==> src/rtl/regfile_pkg.sv <==
// Shared defaults and the bulk-clear state type for the register file with scoreboard.
package regfile_pkg;

    localparam int DATA_W_DEF   = 8;
    localparam int NUM_REGS_DEF = 16;

    typedef enum logic [1:0] {
        IDLE  = 2'd0,
        CLEAR = 2'd1,
        DONE  = 2'd2
    } clr_state_e;

endpackage

==> src/rtl/rf_clear_seq.sv <==
// Bulk-clear sequencer: walks every register index once, then pulses done.
//   state | meaning
//   IDLE  | waiting for clr_start, register file open to external writes
//   CLEAR | zeroing register clr_idx, one index per cycle
//   DONE  | one-cycle completion pulse, scoreboard wiped
module rf_clear_seq
    import regfile_pkg::*;
#(
    parameter int NUM_REGS = NUM_REGS_DEF,
    parameter int ADDR_W   = $clog2(NUM_REGS)
) (
    input  logic              clk,
    input  logic              rst_n,
    input  logic              clr_start,
    output logic              clr_we,
    output logic [ADDR_W-1:0] clr_idx,
    output logic              clr_active,
    output logic              clr_done
);

    localparam logic [ADDR_W-1:0] LAST_IDX = ADDR_W'(NUM_REGS - 1);

    clr_state_e        state, state_nxt;
    logic [ADDR_W-1:0] idx, idx_nxt;

    always_ff @(posedge clk or negedge rst_n) begin
        if (!rst_n) begin
            state <= IDLE;
            idx   <= '0;
        end else begin
            state <= state_nxt;
            idx   <= idx_nxt;
        end
    end

    always_comb begin
        state_nxt  = state;
        idx_nxt    = idx;
        clr_we     = 1'b0;
        clr_active = 1'b0;
        clr_done   = 1'b0;
        case (state)
            IDLE: begin
                if (clr_start) begin
                    state_nxt = CLEAR;
                    idx_nxt   = '0;
                end
            end
            CLEAR: begin
                clr_we     = 1'b1;
                clr_active = 1'b1;
                if (idx == LAST_IDX) begin
                    state_nxt = DONE;
                    idx_nxt   = '0;
                end else begin
                    idx_nxt = idx + 1'b1;
                end
            end
            DONE: begin
                clr_active = 1'b1;
                clr_done   = 1'b1;
                state_nxt  = IDLE;
            end
            default: begin
                state_nxt = IDLE;
                idx_nxt   = '0;
            end
        endcase
    end

    assign clr_idx = idx;

endmodule

==> src/rtl/regfile_scoreboard.sv <==
// Two-read/one-write register file with write bypass, pending-write scoreboard
// and a sequenced bulk clear.
module regfile_scoreboard
    import regfile_pkg::*;
#(
    parameter int DATA_W   = DATA_W_DEF,
    parameter int NUM_REGS = NUM_REGS_DEF,
    parameter int ZERO_REG = 1,
    localparam int ADDR_W  = $clog2(NUM_REGS)
) (
    input  logic              clk,
    input  logic              rst_n,
    input  logic [ADDR_W-1:0] rd_addr1,
    input  logic [ADDR_W-1:0] rd_addr2,
    output logic [DATA_W-1:0] rd_data1,
    output logic [DATA_W-1:0] rd_data2,
    output logic              rd_busy1,
    output logic              rd_busy2,
    input  logic              wr_en,
    input  logic [ADDR_W-1:0] wr_addr,
    input  logic [DATA_W-1:0] wr_data,
    input  logic              busy_set,
    input  logic [ADDR_W-1:0] busy_addr,
    input  logic              clr_start,
    output logic              clr_active,
    output logic              clr_done
);

    logic [DATA_W-1:0]   mem [NUM_REGS];
    logic [NUM_REGS-1:0] busy;

    logic              clr_we;
    logic [ADDR_W-1:0] clr_idx;

    logic zero_wr, zero_set, zero_rd1, zero_rd2;
    logic wr_acc, set_acc, hit1, hit2;

    rf_clear_seq #(
        .NUM_REGS (NUM_REGS),
        .ADDR_W   (ADDR_W)
    ) u_clear_seq (
        .clk        (clk),
        .rst_n      (rst_n),
        .clr_start  (clr_start),
        .clr_we     (clr_we),
        .clr_idx    (clr_idx),
        .clr_active (clr_active),
        .clr_done   (clr_done)
    );

    assign zero_wr  = (ZERO_REG != 0) && (wr_addr == '0);
    assign zero_set = (ZERO_REG != 0) && (busy_addr == '0);
    assign zero_rd1 = (ZERO_REG != 0) && (rd_addr1 == '0);
    assign zero_rd2 = (ZERO_REG != 0) && (rd_addr2 == '0);

    assign wr_acc  = wr_en && !clr_active && !zero_wr;
    assign set_acc = busy_set && !clr_active && !zero_set;

    always_ff @(posedge clk or negedge rst_n) begin
        if (!rst_n) begin
            for (int i = 0; i < NUM_REGS; i++) begin
                mem[i] <= '0;
            end
        end else if (clr_we) begin
            mem[clr_idx] <= '0;
        end else if (wr_acc) begin
            mem[wr_addr] <= wr_data;
        end
    end

    // The set is issued after the clear so it wins when both hit one address.
    always_ff @(posedge clk or negedge rst_n) begin
        if (!rst_n) begin
            busy <= '0;
        end else if (clr_done) begin
            busy <= '0;
        end else begin
            if (wr_acc) begin
                busy[wr_addr] <= 1'b0;
            end
            if (set_acc) begin
                busy[busy_addr] <= 1'b1;
            end
        end
    end

    assign hit1 = wr_acc && (wr_addr == rd_addr1);
    assign hit2 = wr_acc && (wr_addr == rd_addr2);

    assign rd_data1 = zero_rd1 ? '0 : (hit1 ? wr_data : mem[rd_addr1]);
    assign rd_data2 = zero_rd2 ? '0 : (hit2 ? wr_data : mem[rd_addr2]);

    assign rd_busy1 = !zero_rd1 && busy[rd_addr1] && !hit1;
    assign rd_busy2 = !zero_rd2 && busy[rd_addr2] && !hit2;

endmodule
==> config.mk <==
export PLATFORM = ihp-sg13g2
export DESIGN_NAME = regfile_scoreboard
export DESIGN_NICKNAME = d
export VERILOG_FILES = /design/src/rtl/regfile_pkg.sv /design/src/rtl/rf_clear_seq.sv /design/src/rtl/regfile_scoreboard.sv
export SDC_FILE = /design/constraint.sdc
export NUM_CORES = 1
export LEC_CHECK = 0
export BUFFER_PORTS_ARGS = -buffer_cell sg13g2_buf_2
export CAP_MARGIN = 20
export CORE_MARGIN = 18
export CORE_UTILIZATION = 24
export DETAILED_ROUTE_END_ITERATION = 10
export GPL_TIMING_DRIVEN = 0
export PLACE_DENSITY = 0.44
export SLEW_MARGIN = 20
export SYNTH_ARGS = -nofsm -noshare
export SYNTH_HDL_FRONTEND = slang
export SYNTH_SLANG_ARGS = --single-unit
==> constraint.sdc <==
create_clock -name clk -period 1.35 [get_ports clk]
set_input_delay 0.135 -clock clk [delete_from_list [all_inputs] [get_ports clk]]
set_output_delay 0.135 -clock clk [all_outputs]
set_load 0.01 [all_outputs]
==> ihp-sg13g2_excerpts/config.mk <==
# Excerpt of ihp-sg13g2/config.mk
# The design's config.mk overrides what is set with ?=.
export DONT_USE_CELLS += \
sg13g2_lgcp_1 \
sg13g2_sighold \
sg13g2_slgcp_1 \
sg13g2_dfrbp_2
export IO_PLACER_V ?= Metal2
export IO_PLACER_H ?= Metal3
export CORE_MARGIN ?= 17.5
export PLACE_DENSITY ?= 0.65
export MIN_ROUTING_LAYER    ?= Metal2
export MAX_ROUTING_LAYER    ?= Metal5
==> ihp-sg13g2_excerpts/tech.lef <==
# Excerpt of ihp-sg13g2/lef/sg13g2_tech.lef
LAYER Metal2
  TYPE ROUTING ;
  DIRECTION VERTICAL ;
  PITCH 0.48 ;
  WIDTH 0.20 ;
END Metal2
LAYER Metal3
  TYPE ROUTING ;
  DIRECTION HORIZONTAL ;
  PITCH 0.42 ;
  WIDTH 0.20 ;
END Metal3
LAYER Metal4
  TYPE ROUTING ;
  DIRECTION VERTICAL ;
  PITCH 0.48 ;
  WIDTH 0.20 ;
END Metal4
LAYER Metal5
  TYPE ROUTING ;
  DIRECTION HORIZONTAL ;
  PITCH 0.42 ;
  WIDTH 0.20 ;
END Metal5
# Excerpt of ihp-sg13g2/lef/sg13g2_stdcell.lef
SITE CoreSite
  CLASS CORE ;
  SIZE 0.48 BY 3.78 ;
END CoreSite
==> ihp-sg13g2_excerpts/setRC.tcl <==
# Excerpt of ihp-sg13g2/setRC.tcl
# kohm/um and pF/um, for estimates until the routed wires are extracted.
set_layer_rc -layer Metal2 -resistance 2.53519E-03 -capacitance 1.69121E-04
set_layer_rc -layer Metal3 -resistance 1.54329E-03 -capacitance 1.82832E-04
set_layer_rc -layer Metal4 -resistance 6.31424E-04 -capacitance 1.66454E-04
set_layer_rc -layer Metal5 -resistance 6.84051E-04 -capacitance 8.57431E-05
set_wire_rc -signal -resistance 2.07259E-03 -capacitance 1.73072E-04
set_wire_rc -clock -resistance 2.48603E-03 -capacitance 1.44812E-04
==> ihp-sg13g2_excerpts/cells.lib <==
/* Parts of the Liberty data used for synthesis and timing (excerpt, values as in the source).
   Cells: for some kinds of gate, the type with the most instances after synthesis of run 1. Some
   cells of the worst setup path after synthesis of run 1 are included. Delay tables are given for
   some arcs of that path. Where several tables fit an arc's edges, the slowest sets its delay;
   tables that set no delay on this path are left out. Further tables are examples, with their first
   few index points only. Everything else is left out. */
/* ihp-sg13g2/lib/sg13g2_stdcell_typ_1p20V_25C.lib */
library (sg13g2_stdcell_typ_1p20V_25C) {
  delay_model : table_lookup;
  capacitive_load_unit (1,pf);
  leakage_power_unit : "1pW";
  time_unit : "1ns";
  voltage_unit : "1V";
  input_threshold_pct_fall : 50;
  input_threshold_pct_rise : 50;
  nom_temperature : 25;
  nom_voltage : 1.2;
  output_threshold_pct_fall : 50;
  output_threshold_pct_rise : 50;
  slew_lower_threshold_pct_fall : 20;
  slew_lower_threshold_pct_rise : 20;
  slew_upper_threshold_pct_fall : 80;
  slew_upper_threshold_pct_rise : 80;
  operating_conditions (sg13g2_stdcell_typ_1p20V_25C) {
    process : 1;
    temperature : 25;
    voltage : 1.2;
  }
  power_lut_template (POWER_7x7ds1) {
    variable_1 : input_transition_time;
    variable_2 : total_output_net_capacitance;
  }
  lu_table_template (TIMING_DELAY_7x7ds1) {
    variable_1 : input_net_transition;
    variable_2 : total_output_net_capacitance;
  }
  power_lut_template (passive_POWER_7x1ds1) {
    variable_1 : input_transition_time;
  }
  cell (sg13g2_a21o_1) {
    area : 12.7008;
    cell_leakage_power : 158.296;
    pin (X) {
      direction : "output";
      function : "((A1*A2)+B1)";
      max_capacitance : 0.3;
      timing () {
        related_pin : "A2";
        timing_sense : positive_unate;
        timing_type : combinational;
        when : "!B1";
        cell_fall (TIMING_DELAY_7x7ds1) {
          index_1 ("0.0186, 0.0966, 0.174, 0.3294, 0.6408, 1.263, 2.5074");
          index_2 ("0.001, 0.0234, 0.039, 0.0648, 0.108, 0.18, 0.3");
          values ( \
            "0.100553, 0.165033, 0.201213, 0.259171, 0.355489, 0.515701, 0.782203", \
            "0.131804, 0.196942, 0.23306, 0.291116, 0.387456, 0.548023, 0.814058", \
            "0.153553, 0.220067, 0.256482, 0.31468, 0.411171, 0.57123, 0.837844", \
            "0.18601, 0.25557, 0.292401, 0.350942, 0.447564, 0.607951, 0.87445", \
            "0.229472, 0.306266, 0.343796, 0.40263, 0.499519, 0.660145, 0.926723", \
            "0.282862, 0.371853, 0.412092, 0.472445, 0.56862, 0.728643, 0.996356", \
            "0.351107, 0.459021, 0.503041, 0.567354, 0.664991, 0.826321, 1.09324" \
          );
        }
      }
    }
    pin (A1) {
      direction : "input";
      capacitance : 0.00271758;
    }
    pin (A2) {
      direction : "input";
      capacitance : 0.00280734;
    }
    pin (B1) {
      direction : "input";
      capacitance : 0.00263163;
    }
  }
  cell (sg13g2_and4_1) {
    area : 14.5152;
    pin (X) {
      direction : "output";
      function : "(A*B*C*D)";
      max_capacitance : 0.3;
      timing () {
        related_pin : "D";
        timing_sense : positive_unate;
        timing_type : combinational;
        cell_rise (TIMING_DELAY_7x7ds1) {
          index_1 ("0.0186, 0.0966, 0.174, 0.3294, 0.6408, 1.263, 2.5074");
          index_2 ("0.001, 0.0234, 0.039, 0.0648, 0.108, 0.18, 0.3");
          values ( \
            "0.139669, 0.222515, 0.268042, 0.340424, 0.460277, 0.659686, 0.992166", \
            "0.167619, 0.250848, 0.296248, 0.368772, 0.488779, 0.688332, 1.02136", \
            "0.188147, 0.272422, 0.317811, 0.390374, 0.51056, 0.710065, 1.04319", \
            "0.219707, 0.306693, 0.352879, 0.425586, 0.545731, 0.74549, 1.07782", \
            "0.266848, 0.358678, 0.406037, 0.478739, 0.599117, 0.799065, 1.13135", \
            "0.328531, 0.433812, 0.482444, 0.556144, 0.67682, 0.876498, 1.209", \
            "0.406744, 0.535035, 0.590055, 0.667628, 0.790693, 0.991839, 1.32368" \
          );
        }
      }
    }
    pin (A) {
      direction : "input";
      capacitance : 0.00236977;
    }
    pin (B) {
      direction : "input";
      capacitance : 0.00249579;
    }
    pin (C) {
      direction : "input";
      capacitance : 0.00249119;
    }
    pin (D) {
      direction : "input";
      capacitance : 0.00249915;
    }
  }
  cell (sg13g2_dfrbpq_1) {
    area : 48.9888;
    cell_leakage_power : 510.516;
    pin (Q) {
      direction : "output";
      function : "IQ";
      max_capacitance : 0.3;
      timing () {
        related_pin : "CLK";
        timing_sense : non_unate;
        timing_type : rising_edge;
        cell_rise (TIMING_DELAY_7x7ds1) {
          index_1 ("0.0186, 0.0966, 0.174, 0.3294, 0.6408, 1.263, 2.5074");
          index_2 ("0.001, 0.0234, 0.039, 0.0648, 0.108, 0.18, 0.3");
          values ( \
            "0.156312, 0.221556, 0.264872, 0.336742, 0.456284, 0.655461, 0.98727", \
            "0.193883, 0.259702, 0.303134, 0.374646, 0.494267, 0.693571, 1.02603", \
            "0.219552, 0.28525, 0.328671, 0.400172, 0.519756, 0.718981, 1.05283", \
            "0.258003, 0.323679, 0.367198, 0.438686, 0.558207, 0.75734, 1.0894", \
            "0.313349, 0.378983, 0.422406, 0.494019, 0.613563, 0.812697, 1.14462", \
            "0.389671, 0.455303, 0.498808, 0.570266, 0.689911, 0.889149, 1.22102", \
            "0.492522, 0.55849, 0.601935, 0.673454, 0.793027, 0.992345, 1.32417" \
          );
        }
      }
    }
    pin (CLK) {
      direction : "input";
      capacitance : 0.00276968;
      internal_power () {
        rise_power (passive_POWER_7x1ds1) {
          index_1 ("0.0186, 0.0966");
          values ( \
            "0.0110468, 0.0106605" \
          );
        }
      }
    }
    pin (D) {
      direction : "input";
      capacitance : 0.00141962;
    }
    pin (RESET_B) {
      direction : "input";
      capacitance : 0.00508666;
    }
    ff (IQ,IQN) {
      clear : "RESET_B'";
      clocked_on : "CLK";
      next_state : "D";
    }
  }
  cell (sg13g2_mux4_1) {
    area : 38.1024;
    cell_leakage_power : 464.975;
    pin (X) {
      direction : "output";
      function : "(A0*(!S0*!S1))+(A1*(S0*!S1))+(A2*(!S0*S1))+(A3*(S0*S1))";
      max_capacitance : 0.3;
      internal_power () {
        related_pin : "S1";
        rise_power (POWER_7x7ds1) {
          index_1 ("0.0186, 0.0966");
          index_2 ("0.001, 0.0234");
          values ( \
            "0.00743647, 0.00773567", \
            "0.00772987, 0.00809227" \
          );
        }
      }
    }
    pin (A0) {
      direction : "input";
      capacitance : 0.0027824;
    }
    pin (A1) {
      direction : "input";
      capacitance : 0.00275974;
    }
    pin (A2) {
      direction : "input";
      capacitance : 0.00278105;
    }
    pin (A3) {
      direction : "input";
      capacitance : 0.00284281;
    }
    pin (S0) {
      direction : "input";
      capacitance : 0.00824878;
    }
    pin (S1) {
      direction : "input";
      capacitance : 0.00501805;
    }
  }
  cell (sg13g2_nor2_1) {
    area : 7.2576;
    cell_leakage_power : 82.9235;
    pin (Y) {
      direction : "output";
      function : "!(A+B)";
      max_capacitance : 0.3;
    }
    pin (A) {
      direction : "input";
      capacitance : 0.00304068;
    }
    pin (B) {
      direction : "input";
      capacitance : 0.00291906;
    }
  }
}
# [After elaboration in Yosys (flattened, before gate mapping)]
# Index checks and enable logic that the tools add are counted.
[totals] ff_bits=150 input_bits=29 output_inout_bits=20 elab_cells=117
[op_classes] addsub=1 magnitude_cmp=12 n_eq_ne=7 n_mux=38 bitwise=10 reduce_logical=30
[op_table] operator="$mux W128" n=2
[op_table] operator="$and A128 B128 Y128" n=1
[op_table] operator="$bwmux W128" n=1
[op_table] operator="$not A128 Y128" n=1
[op_table] operator="$mux W8" n=10
[op_table] operator="$bmux W8 S4" n=2
[op_table] operator="$demux W8 S4" n=2
[op_table] operator="$mux W16" n=4
[op_table] operator="$ge A5 B5 Y1 const B" n=4
[op_table] operator="$lt A4 B5 Y1 const B" n=4
[op_table] operator="$not A4 Y5" n=4
[op_table] operator="$and A16 B16 Y16" n=1
[op_table] operator="$logic_not A4 Y1" n=4
[op_table] operator="$not A16 Y16" n=1
[op_table] operator="$or A16 B16 Y16" n=1
[op_table] operator="$logic_and A1 B1 Y1" n=14
[op_table] operator="$pmux W4 S3" n=1
[op_table] operator="$lt A5 B1 Y1 const B" n=2
[op_table] operator="$bmux W1 S4" n=2
[op_table] operator="$demux W1 S4" n=2
[op_table] operator="$eq A4 B4 Y1" n=2
[op_table] operator="$ge A4 B1 Y1 const B" n=2
[op_table] operator="$mux W4" n=2
[op_table] operator="$logic_not A1 Y1" n=7
[op_table] operator="other kinds (14)" n=22

# [Logic depth before layout (Yosys ltp)]
# Gate-level depths: netlist of run 1.
[logic_depth] ltp_word=11 ltp_mapped=8 depth_no_buf=5

# [Cells and area by module]
# A second synthesis of run 1 with hierarchy kept.
[hier_totals] hier_cells=822 area_unflattened_um2=16068.4
[by_module_without_submodules] module="regfile_scoreboard" n_inst=1 cells_each=791 area_each_um2=15540.4 seq_area_each_um2=7005.4
[by_module_without_submodules] module="rf_clear_seq" n_inst=1 cells_each=31 area_each_um2=528.0 seq_area_each_um2=293.9

# [Least setup slack after synthesis of run 1]
# No wires, ideal clock.
[synth_timing] path_type="register -> register" start="reg u_clear_seq.state[1]" end="reg mem[64] (netlist bit)" setup_ps=119 t_arrival_ps=1054 required_ps=1231 setup_slack_ps=177 stages_incl_launch_ff=9 n_path_buf=4 period_less_slack_ps=1173 path_cell_list="dfrbpq_1 -> buf_8 -> xnor2_1 -> buf_8 -> and4_1 -> buf_8 -> a22oi_1 -> buf_4 -> a21o_1"
[synth_between] elab_chain_len=7 elab_cells_between_ends=10 classes_between="2 x eq/ne; 3 x mux; 5 x reduce/logical"
[synth_rtl] element="start: declaration" line="rf_clear_seq.sv:23" rtl="clr_state_e state, state_nxt;"
[synth_rtl] element="start signal: assignment" line="rf_clear_seq.sv:31" rtl="state <= state_nxt;"
[synth_rtl] element="$eq A2 B2 Y1 / $eq A2 B1 Y1 (equally long branches)" line="rf_clear_seq.sv:42" rtl="case (state)"
[synth_rtl] element="$reduce_or A2 Y1 (no line)"
[synth_rtl] element="$mux W1" line="rf_clear_seq.sv:42"
[synth_rtl] element="$logic_not A1 Y1" line="regfile_scoreboard.sv:56" rtl="assign wr_acc = wr_en && !clr_active && !zero_wr;"
[synth_rtl] element="$logic_and A1 B1 Y1 (2 in series)" line="regfile_scoreboard.sv:56"
[synth_rtl] element="$reduce_bool A2 Y1 (no line)"
[synth_rtl] element="end signal: indexed assignment" line="regfile_scoreboard.sv:67" rtl="mem[wr_addr] <= wr_data;"
[synth_rtl] element="end: declaration" line="regfile_scoreboard.sv:29" rtl="logic [DATA_W-1:0] mem [NUM_REGS];"
# Several ways; a longest one is shown, not always the timed one.
# A chain may end at the register's enable or synchronous reset.

# [Worst setup path after layout of run 1]
[layout_timing] start="in wr_addr[3]" end="out rd_data1[3]"
[layout_between] elab_chain_len=6 elab_cells_between_ends=7 classes_between="1 x eq/ne; 2 x mux; 4 x reduce/logical"
[layout_rtl] element="start: declaration" line="regfile_scoreboard.sv:20" rtl="input logic [ADDR_W-1:0] wr_addr,"
[layout_rtl] element="$logic_not A4 Y1" line="regfile_scoreboard.sv:51" rtl="assign zero_wr = (ZERO_REG != 0) && (wr_addr == '0);"
[layout_rtl] element="$logic_not A1 Y1" line="regfile_scoreboard.sv:56"
[layout_rtl] element="$logic_and A1 B1 Y1" line="regfile_scoreboard.sv:56"
[layout_rtl] element="$logic_and A1 B1 Y1 (*)" line="regfile_scoreboard.sv:87" rtl="assign hit1 = wr_acc && (wr_addr == rd_addr1);"
[layout_rtl] element="$mux W8 (*) (2 in series)" line="regfile_scoreboard.sv:90" rtl="assign rd_data1 = zero_rd1 ? '0 : (hit1 ? wr_data : mem[rd_addr1]);"
[layout_rtl] element="end: declaration" line="regfile_scoreboard.sv:15" rtl="output logic [DATA_W-1:0] rd_data1,"
# Mark *: on every way between the ends. The rest lies on a longest branch, timed or not.

# [Cells and area after synthesis of run 1, for the excerpt's cell types]
[synth_cell_usage] lib_cell="dfrbpq_1" n=150 total_area_um2=7348.3
[synth_cell_usage] lib_cell="a21o_1" n=90 total_area_um2=1143.1
[synth_cell_usage] lib_cell="nor2_1" n=81 total_area_um2=587.9
[synth_cell_usage] lib_cell="mux4_1" n=71 total_area_um2=2705.3
[synth_cell_usage] lib_cell="and4_1" n=6 total_area_um2=87.1
[synth_cell_usage] lib_cell="types not in the excerpt (29)" n=466 total_area_um2=4808.7
[synth_cell_usage] lib_cell="all cells" n=864 total_area_um2=16680.3

# [Cell delays on the worst setup path before layout of run 1]
# No wires, ideal clock.
[synth_path_start] path_type="register -> register" launch_clock_arrival_ns=0.0000
[synth_arcs] lib_cell="dfrbpq_1" pins="CLK to Q" edges="rise to rise" input_transition_ns=0.0000 load_pF=0.0087 arc_delay_ns=0.1698 out_arrival_ns=0.1698
[synth_arcs] lib_cell="buf_8" pins="A to X" edges="rise to rise" input_transition_ns=0.0467 load_pF=0.0209 arc_delay_ns=0.0773 out_arrival_ns=0.2471
[synth_arcs] lib_cell="xnor2_1" pins="B to Y" edges="rise to rise" input_transition_ns=0.0252 load_pF=0.0145 arc_delay_ns=0.1300 out_arrival_ns=0.3771
[synth_arcs] lib_cell="buf_8" pins="A to X" edges="rise to rise" input_transition_ns=0.1489 load_pF=0.0345 arc_delay_ns=0.1239 out_arrival_ns=0.5010
[synth_arcs] lib_cell="and4_1" pins="D to X" edges="rise to rise" input_transition_ns=0.0363 load_pF=0.0119 arc_delay_ns=0.1862 out_arrival_ns=0.6872
[synth_arcs] lib_cell="buf_8" pins="A to X" edges="rise to rise" input_transition_ns=0.0729 load_pF=0.0266 arc_delay_ns=0.0923 out_arrival_ns=0.7795
[synth_arcs] lib_cell="a22oi_1" pins="A1 to Y" edges="rise to fall" input_transition_ns=0.0291 load_pF=0.0036 arc_delay_ns=0.0597 out_arrival_ns=0.8393
[synth_arcs] lib_cell="buf_4" pins="A to X" edges="fall to fall" input_transition_ns=0.0809 load_pF=0.0221 arc_delay_ns=0.1072 out_arrival_ns=0.9464
[synth_arcs] lib_cell="a21o_1" pins="A2 to X" edges="fall to fall" input_transition_ns=0.0336 load_pF=0.0014 arc_delay_ns=0.1078 out_arrival_ns=1.0542
[synth_path_end] t_arrival_ns=1.0542 required_ns=1.2311 setup_slack_ns=0.1769

==> results of run 1 <==
## through the flow
stage / worst slack (ps) / TNS, ps / utilization, % / hold slack [ps]
2_1_floorplan: 177 / 0 / - / 232
3_3_place_gp: -1100 / -161810 / 24.7 / 274
3_5_place_dp: -985 / -67200 / 25.6 / 276
4_1_cts: -604 / -31630 / 29.8 / 0.697
5_1_grt: -632 / -58190 / 30.6 / 8.96
6_report: -508 / -41660 / 30.6 / 30.4
## what timing repair did
| action | in CTS | in global routing |
|---|---|---|
| setup buffers | 63 | 254 |
| pin swaps | 39 | 55 |
| hold endpoints to repair | 4 | 0 |
| setup endpoints to repair | 151 | 155 |
| hold buffers | 4 | 0 |
| resized for setup | 180 | 84 |
## power groups by stage
stage / Clock (mW) / Combinational, mW / Sequential (mW)
floorplan: 0 / 1.97 / 7.17
global placement: 0 / 2.89 / 7.31
detailed placement: 0 / 3.08 / 7.29
CTS: 5.26 / 3.69 / 7.24
global route: 5.48 / 4.23 / 7.30
finish: 5.25 / 3.96 / 7.25
## kinds of logic after synthesis
family	share of synthesized area (%)
and+or+nand+nor	15.5
AOI/OAI and AO/OA	13.2
DFF	44.1
buffers and inverters	7.42
muxes	18.8
xor gates and xnor gates	0.957
## layout by cell type (no fill, tap or decap), types with 9 or more instances in the layout
| master | Yosys | layout |
|---|---|---|
| nor3_2 | 1 | 14 |
| buf_2 | 25 | 67 |
| nor2_2 | 0 | 45 |
| a21oi_1 | 17 | 15 |
| buf_1 | 54 | 105 |
| dfrbpq_1 | 150 | 148 |
| buf_16 | 0 | 30 |
| a221oi_1 | 16 | 16 |
| mux4_1 | 71 | 71 |
| a21o_1 | 90 | 90 |
| buf_8 | 12 | 70 |
| nand4_1 | 14 | 14 |
| buf_4 | 14 | 38 |
| nor2b_1 | 33 | 32 |
| nor2_1 | 81 | 36 |
| inv_1 | 23 | 33 |
| and3_1 | 18 | 18 |
| a22oi_1 | 34 | 34 |
| nand2b_1 | 23 | 23 |
| nand2_2 | 1 | 10 |
| o21ai_1 | 34 | 34 |
| nand2_1 | 49 | 40 |
| nand3_1 | 12 | 12 |
| mux2_1 | 24 | 19 |
| nor3_1 | 22 | 9 |
## registers in the layout, indices dropped and copies added (netlist names)
signal               cells
mem                    128
busy                    16
u_clear_seq.state        2
u_clear_seq.clr_idx      4
## routing by layer
| metal | track usage [%] | vias up |
|---|---|---|
| Metal5 | 0 | - |
| Metal4 | 0 | 7 |
| Metal3 | 12.8 | 242 |
| Metal2 | 19.6 | 3965 |
| Metal1 | - | 3777 |
## synth_stat cells (17+ instances only)
master    count
inv_1        23
buf_2        25
a21oi_1      17
mux2_1       24
nand2_1      49
nor2_1       81
o21ai_1      34
nand2b_1     23
buf_1        54
a21o_1       90
and3_1       18
mux4_1       71
a22oi_1      34
nor3_1       22
dfrbpq_1    150
nor2b_1      33
## path summary, 6_finish.rpt
kind | from | end | slack [ps] | cells past startpoint
max reg2reg | u_clear_seq.state[0] | mem[26] | -330 | 15
min | busy_addr[1] | busy[4] | 30 | 4
min reg2reg | mem[127] | mem[127] | 290 | 1
max in group asynchronous | rst_n | busy[11] | 450 | 4
min in group asynchronous | rst_n | mem[85] | 180 | 2
max | wr_addr[3] | rd_data1[3] | -510 | 10
## worst register-to-register path, delay by kind of cell (launching register included)
family,cells,stage delay [ps]
xor+xnor,1,140
compound gates,2,290
flops,1,190
buf+inv,11,800
simple gates,1,130
## layout make-up
cell class                 count  area (sq um)  area share (%)
sequential                   150          7350            35.0
inverter                      24           132           0.631
clock buffer                  49          1500            7.17
timing repair buffer         162          2150            10.3
buffer                       103          1340            6.39
clock inverter                10          54.4           0.259
multi-input combinational    585          8440            40.2
==> metrics.md, run 1 <==
| Metric | Value |
|---|---|
| Status | `finished with violations` |
| Failing checks | `max-fanout violations, negative setup slack` |
| Metal3 WL | `roughly 25 mm` |
| Placed insts | `slightly below 1000` |
| HPWL Detailed | `41.5 mm` |
| CP Data Arrival Time | `1720 ps` |
| Min cycle time layout | `about 1900 ps` |
| Power share of the clock group | `between 30% and 40%` |
| Fin. Hold Viols | `0` |
| DRT Pass-1 Iters | `5` |
| Post-Syn Area | `about 17000 sq um` |
| TritonCTS Buffers | `49` |
| Number of fill cells | `around 4500` |
| Pwr dens | `about 800 nW/um^2` |
| Synth Warn # | `1` |
| Switch share | `between 20% and 30%` |
| Grt ovf | `0` |
| Rows | `about 70` |
| Port bufs | `30` |
| Critical path fanouts, max | `8` |
| Psw | `between 4 and 5 mW` |
| Share of layout cells above drive strength 1 | `a little over a quarter` |
| Final period util | `138%` |
| Die width | `around 300 microns` |
| Crit-path leading delay family | `buffers and inverters` |
| Initial Utilization | `approximately 24%` |
| Worst-Skew Late Latency | `380 ps` |
| Total Routing Usage GR | `between 7 and 8%` |
| Pins over their fanout limit | `1` |
| Tightest Hold Check Type | `input pin to flop` |
| Seq pwr share | `44.0%` |
| Crit path max-delay cell type | `or3_1` |
| Synthesized area per cell | `approximately 19 sq um` |
| Clock Sinks | `150` |
| Sequential-to-total area share from yosys stat | `44.1%` |
| Final nets | `approximately 1100` |
| Avg WL per Cell | `50.3 microns` |
| Cell type with the largest total area after synthesis | `dfrbpq_1` |
| Post-Syn Nets | `893` |
| Synth top area cells | `dfrbpq_1 (44%), mux4_1 (16%), a21o_1 (6.9%)` |
| Area grow syn2layout | `25.8%` |
| Clock Skew | `a little over 8 ps` |
| First-pass GRT wire length | `approximately 75 mm` |
| Static leakage | `3120 nW` |
| Final WL | `approximately 54 mm` |
| Worst-Margin Slew | `729 ps` |
| Die height | `between 200 and 300 microns` |
| Power consumption | `16.5 mW` |
| Worst rel slew slack | `a little under three quarters` |
| Tap cells | `0` |
| Share of the synthesized area in the top cell type | `about 44%` |
| Vias | `7991` |
| Uppermost routed layer | `Metal5` |
| F_max | `between 500 and 600 MHz` |
| Metal4 routed WL | `1.74 mm` |
| Post-Layout Inst Area | `between 20000 and 25000 sq um` |
| Synth Register Bits | `150` |
| CTS tree | `built` |
| DR DRC count | `0` |
| Setup WS post-layout | `-508 ps` |
| Crit end category | `primary output` |
| Setup CP Type | `input pin to primary output` |
| CTS clk-pin slew, worst paths | `~30 ps` |
| Layout Cells excl Fill | `around 1100` |
| ANT nets after route | `0` |
| Post-route Metal2 wirelength | `28.1 mm` |
| Clock Tree Root | `buf_8` |
| CP cell instances | `buf_4 > buf_1 > xor2_1 > nor4_2 > buf_2 > buf_8 > buf_1 > a221oi_1 > or3_1 > buf_2` |
| VDD IR max | `approximately 0.01 V` |
| GP Congestion | `roughly 0.47` |
| RSZ-0062 raised after global routing | `yes` |
| Post-DP Area | `between 15000 and 20000 sq um` |
| Final setup viols | `between 150 and 200` |
| Most used DFF post-synth | `dfrbpq_1` |
| Critical Path RT | `1220 ps` |
| P_int | `approximately 12 mW` |
| CTS Buffer Depth | `3` |
| # IOs | `49` |
| H-tree depth | `5` |
| Max-Cap Viols | `0` |
| Initial drt markers | `between 500 and 600` |
| Initial antenna violation count | `0` |
| Crit-path max cell delay | `approximately 240 ps` |
| Max-slew violation count | `0` |
| Die ar. | `roughly 90000 sq um` |
| Synth cell types | `34` |
| Combinational power share | `between 20% and 30%` |
| WP buf/inv | `6` |
| Inserted Diodes | `0` |
| Vias in the first global route | `8258` |
| Synthesized netlist cell count | `~860` |
| CP Launch Type | `input pin` |
| Core area | `between 60000 and 70000 sq um` |
| Vias per inst | `around 7.4` |
| Largest net degree at the start of global routing | `17` |
Power figures use the tool's default switching activity.
==> run 2: changes to the inputs <==
--- a/config.mk
+++ b/config.mk
@@ -10,7 +10,6 @@
 export CORE_MARGIN = 18
 export CORE_UTILIZATION = 24
 export DETAILED_ROUTE_END_ITERATION = 10
-export GPL_TIMING_DRIVEN = 0
 export PLACE_DENSITY = 0.44
 export SLEW_MARGIN = 20
 export SYNTH_ARGS = -nofsm -noshare
==> run 2 against run 1 <==
Effect of this change:
- the flow still finishes with violations (max-fanout violations, negative setup slack)
- final cell count up 1.2%
- clock power down 0.8%
- maximum frequency up 13%
- design area up 0.29%
- via count down 4.3%
- die area unchanged
- total power down 2.9%
- hold slack better by 23 ps
- global-route usage down 1.2 points
==> metrics.md, run 2 (synthesized netlist as in run 1, its figures left out) <==
| Metric | Value |
|---|---|
| Setup CP Type | `flop to primary output` |
| Power share of the clock group | `32.6% (+0.7 points)` |
| Final period util | `122% (-16 points)` |
| DR DRC count | `0 (unchanged)` |
| Share of layout cells above drive strength 1 | `27.9% (+0.96 points)` |
| Clock Tree Root | `buf_8` |
| CTS clk-pin slew, worst paths | `30 ps (about the same)` |
| Initial Utilization | `24.3% (unchanged)` |
| ANT nets after route | `0 (unchanged)` |
| Die width | `300 microns (unchanged)` |
| F_max | `608 MHz (+13%)` |
| Clock Skew | `7.47 ps (-0.725 ps)` |
| GP Congestion | `0.449 (-3.4%)` |
| Worst-Margin Slew | `373 ps (-356 ps)` |
| Psw | `3.72 mW (-7.2%)` |
| Die ar. | `89800 sq um (unchanged)` |
| Crit path max-delay cell type | `dfrbpq_2` |
| Number of fill cells | `4473 (-0.045%)` |
| Post-Layout Inst Area | `21000 sq um (+0.29%)` |
| CTS Buffer Depth | `3 (unchanged)` |
| H-tree depth | `5 (unchanged)` |
| VDD IR max | `0.0169 V (+66%)` |
| FF/Latch Area | `7350 sq um (unchanged)` |
| Post-DP Area | `18400 sq um (+4.8%)` |
| Most flops, register | `mem` |
| Crit-path max cell delay | `190 ps (-50 ps)` |
| P_int | `12.3 mW (-1.6%)` |
| Setup WS post-layout | `-296 ps (+212 ps)` |
| Most frequent cells in the layout | `dfrbpq_1 (148), buf_1 (97), a21o_1 (90)` |
| Switch share | `23.3% (-1.1 points)` |
| Grt ovf | `0 (unchanged)` |
| # IOs | `49 (unchanged)` |
| Min cycle time layout | `1650 ps (-212 ps)` |
| Final setup viols | `18 (-88%)` |
| Max-Cap Viols | `0 (unchanged)` |
| CP Launch Type | `flop` |
| Largest net degree at the start of global routing | `17 (unchanged)` |
| Die height | `300 microns (unchanged)` |
| Area of the multi-input gates | `8450 sq um (about the same)` |
| Vias per inst | `6.98 (-5.4%)` |
| Commonest non-fill, non-tap cell in the layout | `dfrbpq_1` |
| Critical path fanouts, max | `5 (-3)` |
| Inserted Diodes | `0 (unchanged)` |
| CTS tree | `built` |
| Max-slew violation count | `0 (unchanged)` |
| Final nets | `1117 (+1.2%)` |
| Vias | `7651 (-4.3%)` |
| Initial antenna violation count | `0 (unchanged)` |
| Tap cells | `0 (unchanged)` |
| HPWL Detailed | `35.8 mm (-14%)` |
| Clock Sinks | `150 (unchanged)` |
| TritonCTS Buffers | `49 (unchanged)` |
| Status | `finished with violations` |
| Initial drt markers | `460 (-18%)` |
| RSZ-0062 raised after global routing | `yes` |
| Crit end category | `primary output` |
| Critical Path RT | `1220 ps (about the same)` |
| Power consumption | `16.0 mW (-2.9%)` |
| Port bufs | `48 (+60%)` |
| Failing checks | `max-fanout violations, negative setup slack` |
| Total Routing Usage GR | `6.71% (-1.2 points)` |
| CP cell instances | `xnor2_1 > inv_2 > nor3_2 > buf_8 > buf_4 > a221oi_1 > or3_1 > buf_2` |
| DRT Pass-1 Iters | `4 (-1)` |
| CP Data Arrival Time | `1510 ps (-210 ps)` |
| Vias in the first global route | `8172 (-1.0%)` |
| Combinational power share | `21.7% (-2.4 points)` |
| Fin. Hold Viols | `0 (unchanged)` |
| Layout Cells excl Fill | `1096 (+1.2%)` |
| Tightest Hold Check Type | `input pin to asynchronous set/reset pin` |
| Worst-Skew Late Latency | `370 ps (about the same)` |
| Seq pwr share | `45.7% (+1.7 points)` |
| Placed insts | `1013 (+3.3%)` |
| Largest register FFs | `128 (unchanged)` |
| Rows | `69 (unchanged)` |
| Pins over their fanout limit | `1 (unchanged)` |
| Area grow syn2layout | `26.1%` |
| Final WL | `46.1 mm (-15%)` |
| Core area | `68600 sq um (unchanged)` |
| Avg WL per Cell | `42.1 microns (-16%)` |
| First-pass GRT wire length | `66.7 mm (-12%)` |
| Static leakage | `3110 nW (-0.22%)` |
| Pwr dens | `759 nW/um^2 (-3.2%)` |
| Worst rel slew slack | `85.1% (+14 points)` |
## run 2: critical path, delay by kind of cell (launching register included)
family,cells,cell delay (ps)
compound gates,1,140
simple gates,2,300
buf+inv,4,380
xor+xnor,1,120
flops,1,190
## run 2: area by class of cell
type | instances | area share (%)
clock inverter | 10 | 0.259
sequential | 150 | 34.9
inverter | 24 | 0.629
multi-input combinational | 585 | 40.1
timing repair buffer | 278 | 16.9
clock buffer | 49 | 7.15
## run 2: final timing paths
path	from	end	slack (ps)	cells after the start
setup / recovery	u_clear_seq.state[1]	rd_data1[0]	-300	8
hold / removal	rst_n	mem[61]	50	1
hold reg to reg	busy[0]	busy[0]	270	1
max in group asynchronous	rst_n	busy[5]	800	3
min in group clk	busy_addr[1]	busy[4]	50	4
setup reg to reg	u_clear_seq.state[1]	mem[92]	50	10
## run 2: timing repair
| item | CTS | global route |
|---|---|---|
| setup buffers | 4 | 12 |
| pin swaps | 7 | 63 |
| endpoints found under the setup margin | 110 | 151 |
| hold endpoints to repair | 18 | 0 |
| hold buffers | 12 | 0 |
| gates resized for setup | 7 | 120 |
## run 2: metal layers
metal   vias up  global-route usage, %  wire, microns
Metal1     3796                      -              -
Metal2     3692                   16.0          24000
Metal3      163                   11.0          20800
Metal4        0                  0.305           1360
Metal5        -                      0              0
## run 2: power groups by stage
stage	sequential, mW	clock (mW)	combinational, mW
after floorplan	7.17	0	1.97
after global placement	7.35	0	3.00
after detailed placement	7.35	0	3.00
after CTS	7.29	5.23	3.08
after global routing	7.36	5.44	3.74
final	7.30	5.21	3.47
## run 2: stage by stage
stage	hold slack [ps]	utilization, %	setup WS (ps)	setup TNS (ps)
floorplan	232	-	177	0
global placement	269	26.9	-135	-4220
detailed placement	271	26.9	-182	-5670
CTS	11.6	29.5	-326	-8760
global route	35.7	30.7	-427	-9290
finish	53.6	30.7	-296	-4190
